[config.mk]
export PLATFORM = ihp-sg13g2
export DESIGN_NAME = pool_scheduler_flat
export DESIGN_NICKNAME = d
export VERILOG_FILES = /design/src/rtl/pool_scheduler_if.sv /design/src/rtl/pool_scheduler.sv /design/src/flat_wrapper.sv
export SDC_FILE = /design/constraint.sdc
export NUM_CORES = 1
export LEC_CHECK = 0
export BUFFER_PORTS_ARGS = -buffer_cell sg13g2_buf_2
export CORE_MARGIN = 25
export CORE_UTILIZATION = 54
export CTS_CLUSTER_DIAMETER = 60
export DETAILED_ROUTE_END_ITERATION = 10
export GPL_ROUTABILITY_DRIVEN = 0
export PLACE_DENSITY = 0.82
export SKIP_LAST_GASP = 1
export SYNTH_ARGS = -nofsm -noshare
export SYNTH_HDL_FRONTEND = slang
export SYNTH_SLANG_ARGS = --single-unit
[constraint.sdc]
create_clock -name clk -period 2.5 [get_ports clk]
set_input_delay 0.25 -clock clk [delete_from_list [all_inputs] [get_ports clk]]
set_output_delay 0.25 -clock clk [all_outputs]
set_load 0.01 [all_outputs]
[src/rtl/pool_scheduler_if.sv]
// Handshake and memory-side bundle between the CU, feature memory, pool engine
// and output memory for the max-pool scheduler.
interface pool_scheduler_if #(
  parameter int unsigned ADDR_WIDTH = 16
);
  logic                  start;
  logic [7:0]            input_size;
  logic [7:0]            channel;
  logic [ADDR_WIDTH-1:0] in_base_addr;
  logic [ADDR_WIDTH-1:0] out_base_addr;
  logic                  hold;
  logic                  fm_rd_en;
  logic [ADDR_WIDTH-1:0] fm_rd_addr;
  logic                  pe_valid;
  logic                  pe_second_row;
  logic [6:0]            pe_buf_addr;
  logic                  out_wr_en;
  logic [ADDR_WIDTH-1:0] out_wr_addr;
  logic                  busy;
  logic                  done;

  modport master (
    output start, input_size, channel, in_base_addr, out_base_addr, hold,
    input  fm_rd_en, fm_rd_addr, pe_valid, pe_second_row, pe_buf_addr,
           out_wr_en, out_wr_addr, busy, done
  );

  modport slave (
    input  start, input_size, channel, in_base_addr, out_base_addr, hold,
    output fm_rd_en, fm_rd_addr, pe_valid, pe_second_row, pe_buf_addr,
           out_wr_en, out_wr_addr, busy, done
  );
endinterface

[src/rtl/pool_scheduler.sv]
// 2x2 max-pool layer sequencer: walks row/colpair/channel-group, issues feature
// reads, tags returned words for the pool engine and generates output writes.
module pool_scheduler #(
  parameter int unsigned DATA_WIDTH       = 16,
  parameter int unsigned POOL_PARALLELISM = 8,
  parameter int unsigned ADDR_WIDTH       = 16,
  parameter int unsigned RD_LATENCY       = 2
) (
  input logic             clk,
  input logic             rst_n,
  pool_scheduler_if.slave bus
);

  localparam int unsigned SIZE_W  = 8;
  localparam int unsigned S2_W    = 7;
  localparam int unsigned G_W     = 9;
  localparam int unsigned BUF_W   = 7;
  localparam int unsigned DRAIN_W = $clog2(RD_LATENCY + 2);

  localparam logic [1:0] ST_IDLE  = 2'd0;
  localparam logic [1:0] ST_ISSUE = 2'd1;
  localparam logic [1:0] ST_DRAIN = 2'd2;
  localparam logic [1:0] ST_DONE  = 2'd3;

  if (RD_LATENCY < 1 || DATA_WIDTH < 1 || POOL_PARALLELISM < 1) begin : g_param_check
    $error("pool_scheduler: RD_LATENCY, DATA_WIDTH and POOL_PARALLELISM must be >= 1");
  end

  logic [1:0]            state;
  logic [1:0]            next_state;
  logic                  rd_en_c;
  logic                  last_rd_c;
  logic                  start_ok_c;
  logic [S2_W-1:0]       s2_in_c;
  logic [G_W-1:0]        g_in_c;

  logic [S2_W-1:0]       s2_m1;
  logic [G_W-1:0]        g_m1;
  logic [SIZE_W-1:0]     row_m1;
  logic [ADDR_WIDTH-1:0] s2g;
  logic [G_W-1:0]        cgrp;
  logic [S2_W-1:0]       colpair;
  logic [SIZE_W-1:0]     row;
  logic [BUF_W-1:0]      buf_idx;
  logic [ADDR_WIDTH-1:0] rd_addr;
  logic [ADDR_WIDTH-1:0] out_row_base;
  logic [DRAIN_W-1:0]    drain_cnt;

  logic [RD_LATENCY-1:0] tag_valid;
  logic [RD_LATENCY-1:0] tag_second;
  logic [BUF_W-1:0]      tag_buf [RD_LATENCY];
  logic [ADDR_WIDTH-1:0] tag_out [RD_LATENCY];

  logic                  wr_en;
  logic [ADDR_WIDTH-1:0] wr_addr;
  logic                  busy;
  logic                  done;

  // Layer geometry decoded from the CU inputs; C=0 still walks one group.
  always_comb begin
    s2_in_c = S2_W'(bus.input_size >> 1);
    g_in_c  = (G_W'(bus.channel) + G_W'(POOL_PARALLELISM - 1)) / G_W'(POOL_PARALLELISM);
    if (bus.channel == 8'd0) g_in_c = G_W'(1);
  end

  always_ff @(posedge clk or negedge rst_n) begin : p_state
    if (!rst_n) state <= ST_IDLE;
    else        state <= next_state;
  end

  always_comb begin : p_next
    next_state = state;
    rd_en_c    = 1'b0;
    last_rd_c  = 1'b0;
    start_ok_c = 1'b0;
    case (state)
      ST_IDLE: begin
        start_ok_c = bus.start;
        if (bus.start) next_state = (s2_in_c == '0) ? ST_DONE : ST_ISSUE;
      end
      ST_ISSUE: begin
        rd_en_c   = !bus.hold;
        last_rd_c = rd_en_c && (cgrp == g_m1) && (colpair == s2_m1) && (row == row_m1);
        if (last_rd_c) next_state = ST_DRAIN;
      end
      ST_DRAIN: if (drain_cnt == DRAIN_W'(RD_LATENCY)) next_state = ST_DONE;
      ST_DONE:  next_state = ST_IDLE;
      default:  next_state = ST_IDLE;
    endcase
  end

  // Walk counters; buf_idx and the address registers track the nested loops incrementally.
  always_ff @(posedge clk or negedge rst_n) begin : p_walk
    if (!rst_n) begin
      s2_m1        <= '0;
      g_m1         <= '0;
      row_m1       <= '0;
      s2g          <= '0;
      cgrp         <= '0;
      colpair      <= '0;
      row          <= '0;
      buf_idx      <= '0;
      rd_addr      <= '0;
      out_row_base <= '0;
    end else if (start_ok_c) begin
      s2_m1        <= s2_in_c - S2_W'(1);
      g_m1         <= g_in_c - G_W'(1);
      row_m1       <= SIZE_W'({s2_in_c, 1'b0}) - SIZE_W'(1);
      s2g          <= ADDR_WIDTH'(s2_in_c) * ADDR_WIDTH'(g_in_c);
      cgrp         <= '0;
      colpair      <= '0;
      row          <= '0;
      buf_idx      <= '0;
      rd_addr      <= bus.in_base_addr;
      out_row_base <= bus.out_base_addr;
    end else if (rd_en_c) begin
      rd_addr <= rd_addr + ADDR_WIDTH'(1);
      if (cgrp == g_m1) begin
        cgrp <= '0;
        if (colpair == s2_m1) begin
          colpair <= '0;
          buf_idx <= '0;
          row     <= row + SIZE_W'(1);
          if (row[0]) out_row_base <= out_row_base + s2g;
        end else begin
          colpair <= colpair + S2_W'(1);
          buf_idx <= buf_idx + BUF_W'(1);
        end
      end else begin
        cgrp    <= cgrp + G_W'(1);
        buf_idx <= buf_idx + BUF_W'(1);
      end
    end
  end

  always_ff @(posedge clk or negedge rst_n) begin : p_drain
    if (!rst_n)                 drain_cnt <= '0;
    else if (state != ST_DRAIN) drain_cnt <= '0;
    else                        drain_cnt <= drain_cnt + DRAIN_W'(1);
  end

  // Tags travel alongside the read and are never stalled by hold.
  always_ff @(posedge clk or negedge rst_n) begin : p_tags
    if (!rst_n) begin
      tag_valid  <= '0;
      tag_second <= '0;
      for (int i = 0; i < int'(RD_LATENCY); i++) begin
        tag_buf[i] <= '0;
        tag_out[i] <= '0;
      end
    end else begin
      tag_valid[0]  <= rd_en_c;
      tag_second[0] <= rd_en_c & row[0];
      tag_buf[0]    <= buf_idx;
      tag_out[0]    <= out_row_base + ADDR_WIDTH'(buf_idx);
      for (int i = 1; i < int'(RD_LATENCY); i++) begin
        tag_valid[i]  <= tag_valid[i-1];
        tag_second[i] <= tag_second[i-1];
        tag_buf[i]    <= tag_buf[i-1];
        tag_out[i]    <= tag_out[i-1];
      end
    end
  end

  always_ff @(posedge clk or negedge rst_n) begin : p_outs
    if (!rst_n) begin
      wr_en   <= 1'b0;
      wr_addr <= '0;
      busy    <= 1'b0;
      done    <= 1'b0;
    end else begin
      wr_en <= tag_valid[RD_LATENCY-1] & tag_second[RD_LATENCY-1];
      if (tag_valid[RD_LATENCY-1] & tag_second[RD_LATENCY-1]) wr_addr <= tag_out[RD_LATENCY-1];
      busy  <= (next_state != ST_IDLE);
      done  <= (next_state == ST_DONE);
    end
  end

  assign bus.fm_rd_en      = rd_en_c;
  assign bus.fm_rd_addr    = rd_addr;
  assign bus.pe_valid      = tag_valid[RD_LATENCY-1];
  assign bus.pe_second_row = tag_second[RD_LATENCY-1];
  assign bus.pe_buf_addr   = tag_buf[RD_LATENCY-1];
  assign bus.out_wr_en     = wr_en;
  assign bus.out_wr_addr   = wr_addr;
  assign bus.busy          = busy;
  assign bus.done          = done;

endmodule

[src/flat_wrapper.sv]
// flat-port wrapper written by rule: the top's interface ports become plain ports
module pool_scheduler_flat 
#(
  parameter int unsigned DATA_WIDTH       = 16,
  parameter int unsigned POOL_PARALLELISM = 8,
  parameter int unsigned ADDR_WIDTH       = 16,
  parameter int unsigned RD_LATENCY       = 2
)
  (clk, rst_n, bus_start, bus_input_size, bus_channel, bus_in_base_addr, bus_out_base_addr, bus_hold, bus_fm_rd_en, bus_fm_rd_addr, bus_pe_valid, bus_pe_second_row, bus_pe_buf_addr, bus_out_wr_en, bus_out_wr_addr, bus_busy, bus_done);
  pool_scheduler_if #(.ADDR_WIDTH(ADDR_WIDTH)) bus_i ();
  input logic clk;
  input logic rst_n;
  input wire logic [$bits(bus_i.start)-1:0] bus_start;
  input wire logic [$bits(bus_i.input_size)-1:0] bus_input_size;
  input wire logic [$bits(bus_i.channel)-1:0] bus_channel;
  input wire logic [$bits(bus_i.in_base_addr)-1:0] bus_in_base_addr;
  input wire logic [$bits(bus_i.out_base_addr)-1:0] bus_out_base_addr;
  input wire logic [$bits(bus_i.hold)-1:0] bus_hold;
  output wire logic [$bits(bus_i.fm_rd_en)-1:0] bus_fm_rd_en;
  output wire logic [$bits(bus_i.fm_rd_addr)-1:0] bus_fm_rd_addr;
  output wire logic [$bits(bus_i.pe_valid)-1:0] bus_pe_valid;
  output wire logic [$bits(bus_i.pe_second_row)-1:0] bus_pe_second_row;
  output wire logic [$bits(bus_i.pe_buf_addr)-1:0] bus_pe_buf_addr;
  output wire logic [$bits(bus_i.out_wr_en)-1:0] bus_out_wr_en;
  output wire logic [$bits(bus_i.out_wr_addr)-1:0] bus_out_wr_addr;
  output wire logic [$bits(bus_i.busy)-1:0] bus_busy;
  output wire logic [$bits(bus_i.done)-1:0] bus_done;
  assign bus_i.start = bus_start;
  assign bus_i.input_size = bus_input_size;
  assign bus_i.channel = bus_channel;
  assign bus_i.in_base_addr = bus_in_base_addr;
  assign bus_i.out_base_addr = bus_out_base_addr;
  assign bus_i.hold = bus_hold;
  assign bus_fm_rd_en = bus_i.fm_rd_en;
  assign bus_fm_rd_addr = bus_i.fm_rd_addr;
  assign bus_pe_valid = bus_i.pe_valid;
  assign bus_pe_second_row = bus_i.pe_second_row;
  assign bus_pe_buf_addr = bus_i.pe_buf_addr;
  assign bus_out_wr_en = bus_i.out_wr_en;
  assign bus_out_wr_addr = bus_i.out_wr_addr;
  assign bus_busy = bus_i.busy;
  assign bus_done = bus_i.done;
  pool_scheduler #(.DATA_WIDTH(DATA_WIDTH), .POOL_PARALLELISM(POOL_PARALLELISM), .ADDR_WIDTH(ADDR_WIDTH), .RD_LATENCY(RD_LATENCY)) u_core (.clk(clk), .rst_n(rst_n), .bus(bus_i));
endmodule
# Word level (Yosys, flattened, before mapping)
# Cells that the tools add are included.
[op_classes]
eq_ne = 9
n_mul = 1
bitwise_logic = 2
n_reduce_logical = 15
n_addsub = 12
n_mux = 31
[op_table]
columns = ["operator", "count"]
rows = [
  ["two-way mux 16 bit", 7],
  ["two-way mux 7 bit", 8],
  ["two-way mux 8 bit", 4],
  ["two-way mux 9 bit", 3],
  ["adder 16 x 1 -> 16 bit (second input constant)", 1],
  ["adder 16 bit", 1],
  ["adder 16 x 7 -> 16 bit", 1],
  ["multiplier 7 x 9 -> 16 bit", 1],
  ["adder 7 x 1 -> 7 bit (second input constant)", 2],
  ["two-way mux 2 bit", 5],
  ["nonzero test 2 bit", 5],
  ["adder 8 x 3 -> 9 bit (second input constant)", 1],
  ["adder 9 x 1 -> 9 bit (second input constant)", 1],
  ["== test 9 bit", 1],
  ["subtractor 9 x 1 -> 9 bit (second input constant)", 1],
  ["adder 8 x 1 -> 8 bit (second input constant)", 1],
  ["== test 2 bit (second input constant)", 4],
  ["== test 8 bit", 1],
  ["zero test 8 bit", 1],
  ["case mux 2 bit (4 select lines)", 1],
  ["subtractor 8 x 1 -> 8 bit (second input constant)", 1],
  ["== test 7 bit", 1],
  ["zero test 7 bit", 1],
  ["subtractor 7 x 1 -> 7 bit (second input constant)", 1],
  ["12 further kinds", 16],
]
[totals]
out_inout_bits = 45
inputBits = 52
elab_cells = 92
ff_bits = 176

# Depth between registers and ports, before layout
# Gate-level depths: netlist of the first run.
[depth]
ltp_word = 7
ltp_mapped = 19
depth_no_buf = 14

# Worst setup path before layout of the first run
# Ideal clock, no wire load.
[synth_path]
path_type = "input-to-reg"
from = "input bus_channel[4]"
to = "register u_core.s2g[11]"
required_ns = 2.373
stages = 19
setup_ns = 0.127
n_path_buf = 5
arrival_time_ns = 2.256
path_slack_ns = 0.117
path_cell_list = "buf_8 and3_1 buf_1 nand3_1 buf_2 a221oi_1 and4_1 buf_2 a221oi_1 o21ai_1 and3_1 buf_2 a221oi_1 o21ai_1 a22oi_1 nor4_2 nor3_1 or3_1 a22oi_1"
[synth_via]
elab_chain_cells = 3
elab_cells_between_ends = 4
classes_between = "add/sub: 1; mul: 1; mux: 1; reduce/logical: 1"
[synth_rtl]
columns = ["item", "line_no", "rtl"]
rows = [
  ["start: declaration", "flat_wrapper.sv:15", "input wire logic [$bits(bus_i.channel)-1:0] bus_channel;"],
  ["adder 8 x 3 -> 9 bit or zero test 8 bit (tied branches)", "pool_scheduler.sv:62, pool_scheduler.sv:63", ""],
  ["two-way mux 6 bit *", "pool_scheduler.sv:63", "if (bus.channel == 8'd0) g_in_c = G_W'(1);"],
  ["multiplier 7 x 9 -> 16 bit *", "pool_scheduler.sv:109", "s2g <= ADDR_WIDTH'(s2_in_c) * ADDR_WIDTH'(g_in_c);"],
  ["end signal: assignment", "pool_scheduler.sv:109", ""],
  ["end: declaration", "pool_scheduler.sv:40", "logic [ADDR_WIDTH-1:0] s2g;"],
]
# Mark *: on every way between the ends. The rest lies on a longest branch, timed or not.
# A chain may end at the register's enable or synchronous reset.

# Final worst setup path of the first run
[layout_path]
from = "input bus_channel[2]"
to = "register u_core.s2g[10]"
# The elaborated chain is that of the path after synthesis.

==> results of run 1 <==
-- synthesized netlist by cell type, drive strengths merged --
master and number:
or4 3, o21ai 138, nor2 93, xor2 52, and4 5, nand3 49
nor4 12, nand2b 20, dfrbpq 161, nor2b 13, a22oi 40, nand4 9
buf 102, a221oi 20, xnor2 71, a21oi 55, or3 9, nand2 127
and2 33, inv 44, or2 7, nor3 28, a21o 17, and3 8
mux2 22, nand3b 2
-- metal layers --
layer   vias up  wire length [um]  part of all wire, %  GRT usage [%]
Metal4        0              1756                  5.2         0.3769
Metal2     3908             18670                   55          22.99
Metal3      306             13560                   40          11.92
Metal1     4505                 -                    -              -
Metal5        -                 0                    0              0
-- critical path: stages --
cell and delay (ps):
sg13g2_buf_2 80, sg13g2_or3_2 250, sg13g2_buf_2 140, sg13g2_o21ai_1 130, sg13g2_a21oi_1 90, sg13g2_nor4_1 190
sg13g2_buf_2 150, sg13g2_nor2_1 40, sg13g2_xnor2_1 160, sg13g2_a221oi_1 220, sg13g2_o21ai_1 120, sg13g2_a221oi_1 190
sg13g2_nor3_2 100, sg13g2_a21o_1 120, sg13g2_o21ai_1 120, sg13g2_buf_1 110, sg13g2_a21o_1 80, sg13g2_nand3_1 60
-- power breakdown --
group	total, mW	internal, mW	switching [mW]
logic	2.20	0.962	1.24
clock network	2.73	1.90	0.838
registers	4.87	4.47	0.403
-- repair_timing --
item | 4_1_cts | 5_1_grt
setup endpoints to repair | 0 | 8
resized for setup | 0 | 4
setup buffers | 0 | 2
-- path summary, 6_finish.rpt --
path	to	cells after the start
min	u_core.bus.fm_rd_addr[9]$_DFFE_PN0P_	3
min in group asynchronous	u_core.tag_out[31]$_DFF_PN0_	1
max	u_core.s2g[10]$_DFFE_PN0P_	18
max in group asynchronous	u_core.tag_buf[13]$_DFF_PN0_	4
min reg2reg	u_core.tag_out[11]$_DFF_PN0_	0
max reg2reg	u_core.tag_out[29]$_DFF_PN0_	14
-- sequential cells by signal, summed over array words and instances, names as in the netlist, 8 cells and up --
signal	cells
u_core.bus.fm_rd_addr	16
u_core.bus.out_wr_addr	16
u_core.cgrp	9
u_core.out_row_base	16
u_core.row	8
u_core.row_m1	8
u_core.s2g	12
u_core.tag_out	32
-- cell type report --
| cell class | count | area [um^2] | share of cell area [%] |
|---|---|---|---|
| clock buffers | 49 | 1504 | 7.300 |
| flip-flops and latches | 161 | 7887 | 38.28 |
| clock inverters | 1 | 5.443 | 0.02642 |
| inverters | 44 | 243.1 | 1.180 |
| repair buffers | 306 | 2464 | 11.96 |
| multi-input cells | 833 | 8500 | 41.26 |
-- cells by family after synthesis --
logic type / count (synthesis) / share of synthesized area (%)
simple gates: 418 / 20.60
compound gates: 270 / 15.43
flops: 161 / 45.12
buf+inv: 146 / 6.352
xor+xnor: 123 / 10.21
mux: 22 / 2.284
==> metrics.txt, run 1 <==
# TYPE chip_impl_metric gauge
chip_impl_metric{name="global_route.overflow_total",unit=""} 0
chip_impl_metric{name="die_h",unit="um"} 229.9
chip_impl_metric{name="ys_types",unit=""} 37
chip_impl_info{name="clock-root-buffer",value="sg13g2_buf_8"} 1
chip_impl_info{name="synth.area.top_cells",value="sg13g2_dfrbpq_1 45%, sg13g2_o21ai_1 7.2%, sg13g2_xnor2_1 5.9%, sg13g2_nand2_1 5.2%, sg13g2_xor2_1 4.3%"} 1
chip_impl_metric{name="num_antenna_cells",unit=""} 0
chip_impl_metric{name="postPlaceCellArea",unit="um^2"} 19060
chip_impl_metric{name="well_tap_count",unit=""} 0
chip_impl_metric{name="antenna_found_initial",unit=""} 0
chip_impl_metric{name="drv_fanout",unit=""} 1
chip_impl_metric{name="io-pin-count",unit=""} 97
chip_impl_metric{name="relSlewSlack",unit="%"} 88.60
chip_impl_metric{name="final_max_tran_viols",unit=""} 0
chip_impl_metric{name="overall_die_area",unit="um^2"} 52870
chip_impl_metric{name="placementRows",unit=""} 47
chip_impl_info{name="start_kind",value="primary input"} 1
chip_impl_metric{name="p_total",unit="mW"} 9.802
chip_impl_info{name="cts_tree",value="built"} 1
chip_impl_info{name="run_status",value="finished, violations left"} 1
chip_impl_metric{name="post_dr_wirelength_cell",unit="um"} 24.38
chip_impl_metric{name="synthDominantCellAreaShare",unit="%"} 45.12
chip_impl_metric{name="period_share",unit="%"} 94.11
chip_impl_metric{name="global_route.usage.total",unit="%"} 8.504
chip_impl_metric{name="worstMarginPinSlew",unit="ps"} 285.9
chip_impl_metric{name="timing.hold.ws",unit="ps"} 42.42
chip_impl_metric{name="route.vias.total",unit=""} 8719
chip_impl_metric{name="ir_worst_vdd",unit="uV"} 17650
chip_impl_metric{name="syn2layout_area_growth",unit="%"} 17.86
chip_impl_metric{name="hpwlAfterDp",unit="um"} 25750
chip_impl_metric{name="cp.required",unit="ps"} 2740
chip_impl_metric{name="dr.first_iter.drc_count",unit=""} 522
chip_impl_metric{name="drc_errors",unit=""} 0
chip_impl_metric{name="final_core_utilization",unit="%"} 64.78
chip_impl_metric{name="syn_area_per_cell",unit="um^2"} 15.33
chip_impl_metric{name="syn-num-nets",unit=""} 1192
chip_impl_metric{name="reg2reg_slack",unit="ps"} 230
chip_impl_metric{name="ctsHoldBuffers",unit=""} 0
chip_impl_metric{name="grt_start_max_net_pins",unit=""} 17
chip_impl_metric{name="achievable-frequency",unit="GHz"} 0.4250
chip_impl_metric{name="ys_seq_elements",unit=""} 161
chip_impl_metric{name="floorplan.die.width",unit="um"} 229.9
chip_impl_metric{name="fin_ws",unit="ps"} 147.3
chip_impl_info{name="regToRegStartpoint",value="u_core.buf_idx[1]$_DFFE_PN0P_"} 1
chip_impl_metric{name="first_global_vias",unit=""} 8297
chip_impl_metric{name="cts.sink_count",unit=""} 161
chip_impl_info{name="mostFrequentLayoutCell",value="sg13g2_buf_1"} 1
chip_impl_info{name="hold_class",value="in2reg"} 1
chip_impl_metric{name="synthesis.area",unit="um^2"} 17480
chip_impl_metric{name="numPortBuffers",unit=""} 95
chip_impl_metric{name="post-place-cells",unit=""} 1342
chip_impl_metric{name="setup-violations-final",unit=""} 0
chip_impl_metric{name="netlist_instances",unit=""} 1140
chip_impl_info{name="timing.setup.critical_path_class",value="in2reg"} 1
chip_impl_metric{name="numCtsBuffers",unit=""} 49
chip_impl_metric{name="stdcell_count",unit=""} 1394
chip_impl_metric{name="p_per_area",unit="nW/um^2"} 475.7
chip_impl_metric{name="htree_num_levels",unit=""} 5
chip_impl_metric{name="clock_path_buffers",unit=""} 3
chip_impl_metric{name="viasPerCell",unit=""} 6.255
chip_impl_info{name="end_kind",value="flip-flop"} 1
chip_impl_info{name="violations",value="max-fanout violations"} 1
chip_impl_metric{name="detailedRoute.firstPassIterationCount",unit=""} 4
chip_impl_metric{name="finalNetCount",unit=""} 1447
chip_impl_metric{name="cp_data_arrival_time",unit="ps"} 2590
chip_impl_metric{name="tns",unit="ps"} 0
chip_impl_metric{name="worst-path-max-fanout",unit=""} 8
chip_impl_info{name="synth.largest_area_cell",value="sg13g2_dfrbpq_1"} 1
chip_impl_info{name="final_cell_mix",value="191 x sg13g2_buf_1, 161 x sg13g2_dfrbpq_1, 138 x sg13g2_o21ai_1"} 1
chip_impl_metric{name="coreArea",unit="um^2"} 31810
chip_impl_metric{name="n_fill_cell",unit=""} 1539
chip_impl_metric{name="static-leakage-power",unit="nW"} 842.0
chip_impl_metric{name="initial_core_util",unit="%"} 54.96
chip_impl_info{name="hold_sp",value="bus_in_base_addr[9]"} 1
chip_impl_metric{name="global_route_wire_length_before_repair",unit="um"} 53410
chip_impl_metric{name="drive_above_1_share",unit="%"} 12.98
chip_impl_metric{name="design_area",unit="um^2"} 20600
chip_impl_metric{name="yosysSeqAreaShare",unit="%"} 45.12
chip_impl_metric{name="skew",unit="ps"} 14.14
chip_impl_metric{name="antenna_left",unit=""} 0
chip_impl_info{name="critical_path_start",value="bus_channel[2]"} 1
chip_impl_metric{name="clk_pin_slew",unit="ps"} 30
chip_impl_metric{name="wirelength",unit="um"} 33990
chip_impl_metric{name="worst_skew_pair.late_latency",unit="ps"} 370
chip_impl_metric{name="pre_cts_setup_slack",unit="ps"} -198.4
chip_impl_metric{name="final_hold_viol_count",unit=""} 0
chip_impl_metric{name="max_cap_viol_count",unit=""} 0
chip_impl_metric{name="yosys_warnings",unit=""} 1
chip_impl_metric{name="finalWorstPathRequiredPeriod",unit="ps"} 2353
No activity file was read; power rests on OpenSTA's default activity.
==> run 2: changes to the inputs <==
--- a/config.mk
+++ b/config.mk
@@ -7,11 +7,11 @@
 export LEC_CHECK = 0
 export BUFFER_PORTS_ARGS = -buffer_cell sg13g2_buf_2
 export CORE_MARGIN = 25
-export CORE_UTILIZATION = 54
+export CORE_UTILIZATION = 45
 export CTS_CLUSTER_DIAMETER = 60
 export DETAILED_ROUTE_END_ITERATION = 10
 export GPL_ROUTABILITY_DRIVEN = 0
-export PLACE_DENSITY = 0.82
+export PLACE_DENSITY = 0.71
 export SKIP_LAST_GASP = 1
 export SYNTH_ARGS = -nofsm -noshare
 export SYNTH_HDL_FRONTEND = slang
==> run 2 against run 1 <==
- the run still ends with max-fanout violations unresolved
- combinational power about the same
- core utilization down 9.7 points
- sequential share of layout area decreased by 0.44 points
- fmax grew 1.7%
- clock-buffer cell count unchanged
- global-route usage is 1.3 points lower
- critical endpoint unchanged
==> metrics.txt, run 2 (synthesized netlist as in run 1, its figures left out) <==
# TYPE chip_impl_metric gauge
chip_impl_metric{name="worst-path-max-fanout",unit=""} 6
chip_impl_metric{name="coreArea",unit="um^2"} 37850
chip_impl_metric{name="relSlewSlack",unit="%"} 89.67
chip_impl_metric{name="grt_start_max_net_pins",unit=""} 17
chip_impl_metric{name="skew",unit="ps"} 6.202
chip_impl_metric{name="timing.hold.ws",unit="ps"} 39.37
chip_impl_metric{name="achievable-frequency",unit="GHz"} 0.4323
chip_impl_info{name="start_kind",value="primary input"} 1
chip_impl_metric{name="drc_errors",unit=""} 0
chip_impl_metric{name="worstMarginPinSlew",unit="ps"} 259.1
chip_impl_info{name="cts_tree",value="built"} 1
chip_impl_metric{name="static-leakage-power",unit="nW"} 1192
chip_impl_metric{name="htree_num_levels",unit=""} 5
chip_impl_metric{name="max_cap_viol_count",unit=""} 0
chip_impl_info{name="run_status",value="finished, violations left"} 1
chip_impl_metric{name="finalWorstPathRequiredPeriod",unit="ps"} 2313
chip_impl_metric{name="setup-violations-final",unit=""} 0
chip_impl_metric{name="reg2reg_slack",unit="ps"} 250
chip_impl_metric{name="ctsHoldBuffers",unit=""} 0
chip_impl_metric{name="crit_path_max_incr_delay",unit="ps"} 220
chip_impl_metric{name="stdcell_count",unit=""} 1428
chip_impl_info{name="clock-root-buffer",value="sg13g2_buf_8"} 1
chip_impl_info{name="critical_path_start",value="bus_channel[2]"} 1
chip_impl_info{name="max_stage_delay_cell_worst_path",value="sg13g2_or3_1"} 1
chip_impl_metric{name="route.vias.total",unit=""} 8656
chip_impl_metric{name="final_hold_viol_count",unit=""} 0
chip_impl_info{name="violations",value="max-fanout violations"} 1
chip_impl_metric{name="num_antenna_cells",unit=""} 0
chip_impl_metric{name="hpwlAfterDp",unit="um"} 26370
chip_impl_metric{name="die_h",unit="um"} 247.1
chip_impl_metric{name="min_path_cells",unit=""} 3
chip_impl_metric{name="global_route.overflow_total",unit=""} 0
chip_impl_metric{name="antenna_left",unit=""} 0
chip_impl_metric{name="largest_register_ff_count",unit=""} 32
chip_impl_info{name="worstPathCellList",value="buf_2 -> or3_1 -> buf_1 -> a21oi_1 -> buf_1 -> a221oi_1 -> o21ai_1 -> buf_1 -> o21ai_1 -> a22oi_1 -> xor2_1 -> o21ai_1 -> a221oi_1 -> nor3_1 -> buf_2 -> a21o_1 -> o21ai_1 -> buf_1 -> a21o_1 -> nand3_1"} 1
chip_impl_metric{name="design_area",unit="um^2"} 20850
chip_impl_metric{name="finalNetCount",unit=""} 1481
chip_impl_info{name="rsz0062_at_grt",value="no"} 1
chip_impl_metric{name="worst-r2r-cell-count",unit=""} 14
chip_impl_metric{name="viasPerCell",unit=""} 6.062
chip_impl_info{name="worst_setup_path_endpoint",value="u_core.s2g[10]$_DFFE_PN0P_"} 1
chip_impl_metric{name="postPlaceCellArea",unit="um^2"} 19310
chip_impl_info{name="hold_class",value="in2reg"} 1
chip_impl_metric{name="global_route_wire_length_before_repair",unit="um"} 53470
chip_impl_metric{name="clock_path_buffers",unit=""} 3
chip_impl_metric{name="final_max_tran_viols",unit=""} 0
chip_impl_metric{name="detailedRoute.firstPassIterationCount",unit=""} 5
chip_impl_info{name="timing.setup.critical_path_class",value="in2reg"} 1
chip_impl_metric{name="post-place-cells",unit=""} 1376
chip_impl_metric{name="ir_worst_vdd",unit="uV"} 9148
chip_impl_metric{name="syn2layout_area_growth",unit="%"} 19.24
chip_impl_metric{name="cts.sink_count",unit=""} 161
chip_impl_info{name="regToRegStartpoint",value="u_core.buf_idx[1]$_DFFE_PN0P_"} 1
chip_impl_metric{name="cp.required",unit="ps"} 2740
chip_impl_metric{name="io-pin-count",unit=""} 97
chip_impl_metric{name="well_tap_count",unit=""} 0
chip_impl_metric{name="global_route.usage.total",unit="%"} 7.218
chip_impl_info{name="hold_sp",value="bus_in_base_addr[10]"} 1
chip_impl_metric{name="first_global_vias",unit=""} 8490
chip_impl_metric{name="period_share",unit="%"} 92.52
chip_impl_metric{name="drive_above_1_share",unit="%"} 12.75
chip_impl_metric{name="cp_data_arrival_time",unit="ps"} 2560
chip_impl_metric{name="placementRows",unit=""} 51
chip_impl_metric{name="antenna_found_initial",unit=""} 0
chip_impl_info{name="end_kind",value="flip-flop"} 1
chip_impl_metric{name="dr.first_iter.drc_count",unit=""} 497
chip_impl_metric{name="numPortBuffers",unit=""} 95
chip_impl_info{name="final_cell_mix",value="222 x sg13g2_buf_1, 161 x sg13g2_dfrbpq_1, 138 x sg13g2_o21ai_1"} 1
chip_impl_metric{name="wirelength",unit="um"} 33490
chip_impl_metric{name="floorplan.die.width",unit="um"} 247.1
chip_impl_metric{name="p_per_area",unit="nW/um^2"} 468.0
chip_impl_info{name="worst_r2r_endpoint",value="u_core.tag_out[29]$_DFF_PN0_"} 1
chip_impl_metric{name="overall_die_area",unit="um^2"} 61060
chip_impl_info{name="mostFrequentLayoutCell",value="sg13g2_buf_1"} 1
chip_impl_metric{name="worst_skew_pair.late_latency",unit="ps"} 370
chip_impl_metric{name="initial_core_util",unit="%"} 46.19
chip_impl_metric{name="clk_pin_slew",unit="ps"} 30
chip_impl_metric{name="drv_fanout",unit=""} 1
chip_impl_metric{name="post_dr_wirelength_cell",unit="um"} 23.45
chip_impl_metric{name="numCtsBuffers",unit=""} 49
chip_impl_info{name="largest_register",value="u_core.tag_out"} 1
==> run 2: changes by cell type in the layout (fill, tap and decap cells not counted), sizes merged <==
cell  previous run  this run
buf            355       389
==> run 2: area by class of cell <==
class	count	area, um^2
clock buffer	49	1504
clock inverter	1	5.443
fill	2067	17000
inverter	44	243.1
multi-input combinational	833	8495
sequential	161	7887
timing repair buffer	340	2711
==> run 2: worst min path at each step <==
stage / endpoint / slack [ps]
finish: u_core.bus.fm_rd_addr[10]$_DFFE_PN0P_ / 40
global route: u_core.bus.fm_rd_addr[15]$_DFFE_PN0P_ / 20
CTS: u_core.bus.fm_rd_addr[2]$_DFFE_PN0P_ / 20
detailed placement: u_core.tag_out[15]$_DFF_PN0_ / 180
global placement: u_core.tag_out[2]$_DFF_PN0_ / 180
floorplan: u_core.bus.pe_buf_addr[0]$_DFF_PN0_ / 180
==> run 2: critical path, delay by kind of cell <==
family,cells,cell delay (ps)
simple gates,3,350
xor+xnor,1,200
buf+inv,6,640
compound gates,10,1130
==> run 2: layer usage <==
metal | GRT usage [%] | up-vias | wire [um]
Metal5 | 0 | - | 6
Metal4 | 0.04225 | 4 | 1338
Metal3 | 10.56 | 225 | 13710
Metal2 | 19.19 | 3849 | 18430
Metal1 | - | 4578 | -
==> run 2: what timing repair did <==
item	in CTS	in global routing
endpoints found under the setup margin	0	7
resized for setup	0	2
hold endpoints to repair	0	0
setup buffers	0	2
==> run 2: metrics by stage <==
| stage | power, mW | setup TNS, ps | utilization (%) | worst slack [ps] |
|---|---|---|---|---|
| after detailed placement | 7.034 | -561.4 | 51.02 | -163.0 |
| after CTS | 9.779 | 0 | 55.01 | 215.0 |
| after global placement | 6.958 | -236.1 | 51.02 | -78.09 |
| after global routing | 10.24 | 0 | 55.08 | 0.4028 |
| after floorplan | 6.369 | 0 | - | 117.4 |
| final | 9.756 | 0 | 55.08 | 186.9 |
==> run 2: where the power goes <==
group          switching (mW)  internal [mW]
sequential              0.391           4.47
clock                   0.819           1.90
combinational            1.21          0.972
total                    2.42           7.33
==> run 3: changes to the inputs <==
--- a/config.mk
+++ b/config.mk
@@ -6,12 +6,15 @@
 export NUM_CORES = 1
 export LEC_CHECK = 0
 export BUFFER_PORTS_ARGS = -buffer_cell sg13g2_buf_2
+export CAP_MARGIN = 30
+export CELL_PAD_IN_SITES_DETAIL_PLACEMENT = 0
+export CELL_PAD_IN_SITES_GLOBAL_PLACEMENT = 1
 export CORE_MARGIN = 25
-export CORE_UTILIZATION = 45
+export CORE_UTILIZATION = 43
 export CTS_CLUSTER_DIAMETER = 60
 export DETAILED_ROUTE_END_ITERATION = 10
 export GPL_ROUTABILITY_DRIVEN = 0
-export PLACE_DENSITY = 0.71
+export PLACE_DENSITY = 0.82
 export SKIP_LAST_GASP = 1
 export SYNTH_ARGS = -nofsm -noshare
 export SYNTH_HDL_FRONTEND = slang
==> run 3 against run 2 <==
- the flow still finishes with violations (max-fanout violations)
- clock skew rose by 13 ps
- sequential power barely moved
- core utilization fell by 2.0 points
- die area rose by 3.7%
- critical path depth fell by 5
- sequential share of layout area fell by 0.23 points
- global-route usage barely moved
- routed wire length rose by 2.8%
- clock power rose by 1%
- register-to-register slack barely moved
- via count fell by 1.7%
- critical endpoint is now u_core.out_row_base[13]$_DFFE_PN0P_
- highest routed layer is now Metal4
==> metrics.txt, run 3 (synthesized netlist as in run 1, its figures left out) <==
# TYPE chip_impl_metric gauge
chip_impl_info{name="rsz0062_at_grt",value="no"} 1
chip_impl_metric{name="hpwlAfterDp",unit="um"} 26690
chip_impl_info{name="clock-root-buffer",value="sg13g2_buf_8"} 1
chip_impl_metric{name="postPlaceCellArea",unit="um^2"} 19210
chip_impl_metric{name="drc_errors",unit=""} 0
chip_impl_info{name="violations",value="max-fanout violations"} 1
chip_impl_metric{name="cp_data_arrival_time",unit="ps"} 2530
chip_impl_info{name="cpLargestDelayFamily",value="compound AO/OA/AOI/OAI gates"} 1
chip_impl_metric{name="route.vias.total",unit=""} 8506
chip_impl_info{name="hold_class",value="in2reg"} 1
chip_impl_metric{name="cp.required",unit="ps"} 2760
chip_impl_info{name="worst_path_most_repeated_cell",value="sg13g2_o21ai_1"} 1
chip_impl_metric{name="io-pin-count",unit=""} 97
chip_impl_metric{name="largest_register_ff_count",unit=""} 32
chip_impl_metric{name="overall_die_area",unit="um^2"} 63320
chip_impl_metric{name="htree_num_levels",unit=""} 5
chip_impl_metric{name="route.metal3.wl",unit="um"} 14530
chip_impl_info{name="timing.setup.critical_path_class",value="reg2reg"} 1
chip_impl_metric{name="max_cap_viol_count",unit=""} 0
chip_impl_metric{name="path_buf_inv",unit=""} 1
chip_impl_metric{name="n_fill_cell",unit=""} 2247
chip_impl_info{name="max_stage_delay_cell_worst_path",value="sg13g2_dfrbpq_1"} 1
chip_impl_metric{name="drt-metal2-wl",unit="um"} 19090
chip_impl_metric{name="final_max_tran_viols",unit=""} 0
chip_impl_metric{name="global_route_wire_length_before_repair",unit="um"} 53940
chip_impl_metric{name="period_share",unit="%"} 90.59
chip_impl_metric{name="final_core_utilization",unit="%"} 53.05
chip_impl_info{name="largest_register",value="u_core.tag_out"} 1
chip_impl_metric{name="grt_start_max_net_pins",unit=""} 17
chip_impl_metric{name="finalWorstPathRequiredPeriod",unit="ps"} 2265
chip_impl_metric{name="worst-path-max-fanout",unit=""} 6
chip_impl_metric{name="ir_worst_vdd",unit="uV"} 10720
chip_impl_info{name="regToRegStartpoint",value="u_core.s2g[0]$_DFFE_PN0P_"} 1
chip_impl_metric{name="dr.first_iter.drc_count",unit=""} 513
chip_impl_metric{name="numCtsBuffers",unit=""} 49
chip_impl_info{name="cts_tree",value="built"} 1
chip_impl_metric{name="drv_fanout",unit=""} 1
chip_impl_metric{name="die_h",unit="um"} 251.6
chip_impl_info{name="final_cell_mix",value="192 x sg13g2_buf_1, 161 x sg13g2_dfrbpq_1, 138 x sg13g2_o21ai_1"} 1
chip_impl_metric{name="worst_skew_pair.late_latency",unit="ps"} 380
chip_impl_metric{name="floorplan.die.width",unit="um"} 251.6
chip_impl_info{name="mostFrequentLayoutCell",value="sg13g2_buf_1"} 1
chip_impl_metric{name="post-place-cells",unit=""} 1361
chip_impl_metric{name="achievable-frequency",unit="GHz"} 0.4416
chip_impl_metric{name="viasPerCell",unit=""} 5.961
chip_impl_metric{name="drive_above_1_share",unit="%"} 13.59
chip_impl_metric{name="clock_path_buffers",unit=""} 3
chip_impl_metric{name="multiInputGateArea",unit="um^2"} 8484
chip_impl_info{name="start_kind",value="flip-flop"} 1
chip_impl_metric{name="stdcell_count",unit=""} 1427
chip_impl_metric{name="well_tap_count",unit=""} 0
chip_impl_metric{name="cts.sink_count",unit=""} 161
chip_impl_metric{name="syn2layout_area_growth",unit="%"} 19.96
chip_impl_metric{name="design_area",unit="um^2"} 20970
chip_impl_metric{name="num_antenna_cells",unit=""} 0
chip_impl_info{name="hold_sp",value="bus_in_base_addr[5]"} 1
chip_impl_metric{name="global_route.usage.total",unit="%"} 7.173
chip_impl_metric{name="wirelength",unit="um"} 34440
chip_impl_metric{name="clk_pin_slew",unit="ps"} 30
chip_impl_info{name="critical_path_start",value="u_core.s2g[0]$_DFFE_PN0P_"} 1
chip_impl_metric{name="antenna_left",unit=""} 0
chip_impl_metric{name="p_per_area",unit="nW/um^2"} 468.0
chip_impl_info{name="run_status",value="finished, violations left"} 1
chip_impl_metric{name="relSlewSlack",unit="%"} 88.84
chip_impl_metric{name="static-leakage-power",unit="nW"} 1285
chip_impl_metric{name="setup-violations-final",unit=""} 0
chip_impl_metric{name="routed-wl-metal4",unit="um"} 823
chip_impl_metric{name="placementRows",unit=""} 52
chip_impl_metric{name="worstMarginPinSlew",unit="ps"} 279.7
chip_impl_metric{name="first_global_vias",unit=""} 8570
chip_impl_info{name="end_kind",value="flip-flop"} 1
chip_impl_metric{name="global_route.overflow_total",unit=""} 0
chip_impl_metric{name="crit_path_max_incr_delay",unit="ps"} 210
chip_impl_metric{name="initial_core_util",unit="%"} 44.22
chip_impl_metric{name="tns",unit="ps"} 0
chip_impl_metric{name="skew",unit="ps"} 19.14
chip_impl_metric{name="antenna_found_initial",unit=""} 0
chip_impl_metric{name="coreArea",unit="um^2"} 39530
chip_impl_metric{name="detailedRoute.firstPassIterationCount",unit=""} 4
chip_impl_metric{name="post_dr_wirelength_cell",unit="um"} 24.13
chip_impl_metric{name="numPortBuffers",unit=""} 95
chip_impl_metric{name="layout.area.seq",unit="um^2"} 7887
chip_impl_info{name="worstPathCellList",value="a21oi_1 -> o21ai_1 -> o21ai_1 -> a22oi_1 -> nor3_1 -> a221oi_1 -> nor3_1 -> a21oi_1 -> o21ai_1 -> o21ai_1 -> o21ai_1 -> buf_2 -> o21ai_1 -> a21oi_1 -> nand2b_1"} 1
chip_impl_metric{name="final_hold_viol_count",unit=""} 0
chip_impl_metric{name="finalNetCount",unit=""} 1480
==> run 3: cell types whose count changed in the layout (fill, tap and decap cells not counted), sizes merged <==
| cell | before | now |
|---|---|---|
| buf | 389 | 373 |
| dlygate4sd3 | 0 | 15 |
==> run 3: area by class of cell <==
cell class              instances  area share, %
clock inverters                 1        0.02596
inverters                      44          1.159
repair buffers                339          13.58
flip-flops and latches        161          37.61
clock buffers                  49          7.173
multi-input cells             833          40.46
==> run 3: worst paths after layout <==
kind | endpoint | slack [ps] | cells past startpoint
min in group asynchronous | u_core.out_row_base[12]$_DFFE_PN0P_ | 220 | 2
max in group asynchronous | u_core.row[0]$_DFFE_PN0P_ | 1680 | 4
worst max-delay path | u_core.out_row_base[13]$_DFFE_PN0P_ | 240 | 15
worst min-delay path | u_core.bus.fm_rd_addr[5]$_DFFE_PN0P_ | 50 | 3
worst max register to register | u_core.out_row_base[13]$_DFFE_PN0P_ | 240 | 15
worst min register to register | u_core.tag_out[10]$_DFF_PN0_ | 190 | 0
==> run 3: worst min-delay path, delay by kind of cell <==
family	cells	cell delay, ps
compound gates	1	50
simple gates	1	30
buf+inv	1	60
==> run 3: power by group <==
part / total [mW] / switching, mW / internal, mW
combinational: 2.20 / 1.22 / 0.983
clock: 2.76 / 0.862 / 1.90
sequential: 4.85 / 0.382 / 4.47
total: 9.81 / 2.47 / 7.35
==> run 3: through the flow <==
stage | hold slack [ps] | setup WS, ps | total power, mW
2_1_floorplan | 183.6 | 117.4 | 6.369
3_3_place_gp | 184.1 | -86.85 | 6.983
3_5_place_dp | 184.2 | -118.4 | 7.058
4_1_cts | 18.31 | 119.4 | 9.846
5_1_grt | 8.301 | 7.674 | 10.32
6_report | 47.02 | 235.3 | 9.814
==> run 3: timing repair <==
item | 4_1_cts | 5_1_grt
resized for setup | 0 | 0
hold buffers | 0 | 15
endpoints found under the hold margin | 0 | 15
setup endpoints to repair | 0 | 5
setup buffers | 0 | 1
==> run 3: layer usage <==
metal   part of all wire, %  vias up  track usage [%]
Metal1                    -     4569                -
Metal2                   55     3775            18.08
Metal3                   42      162            11.20
Metal4                  2.4        0           0.1375
Metal5                    0        -                0
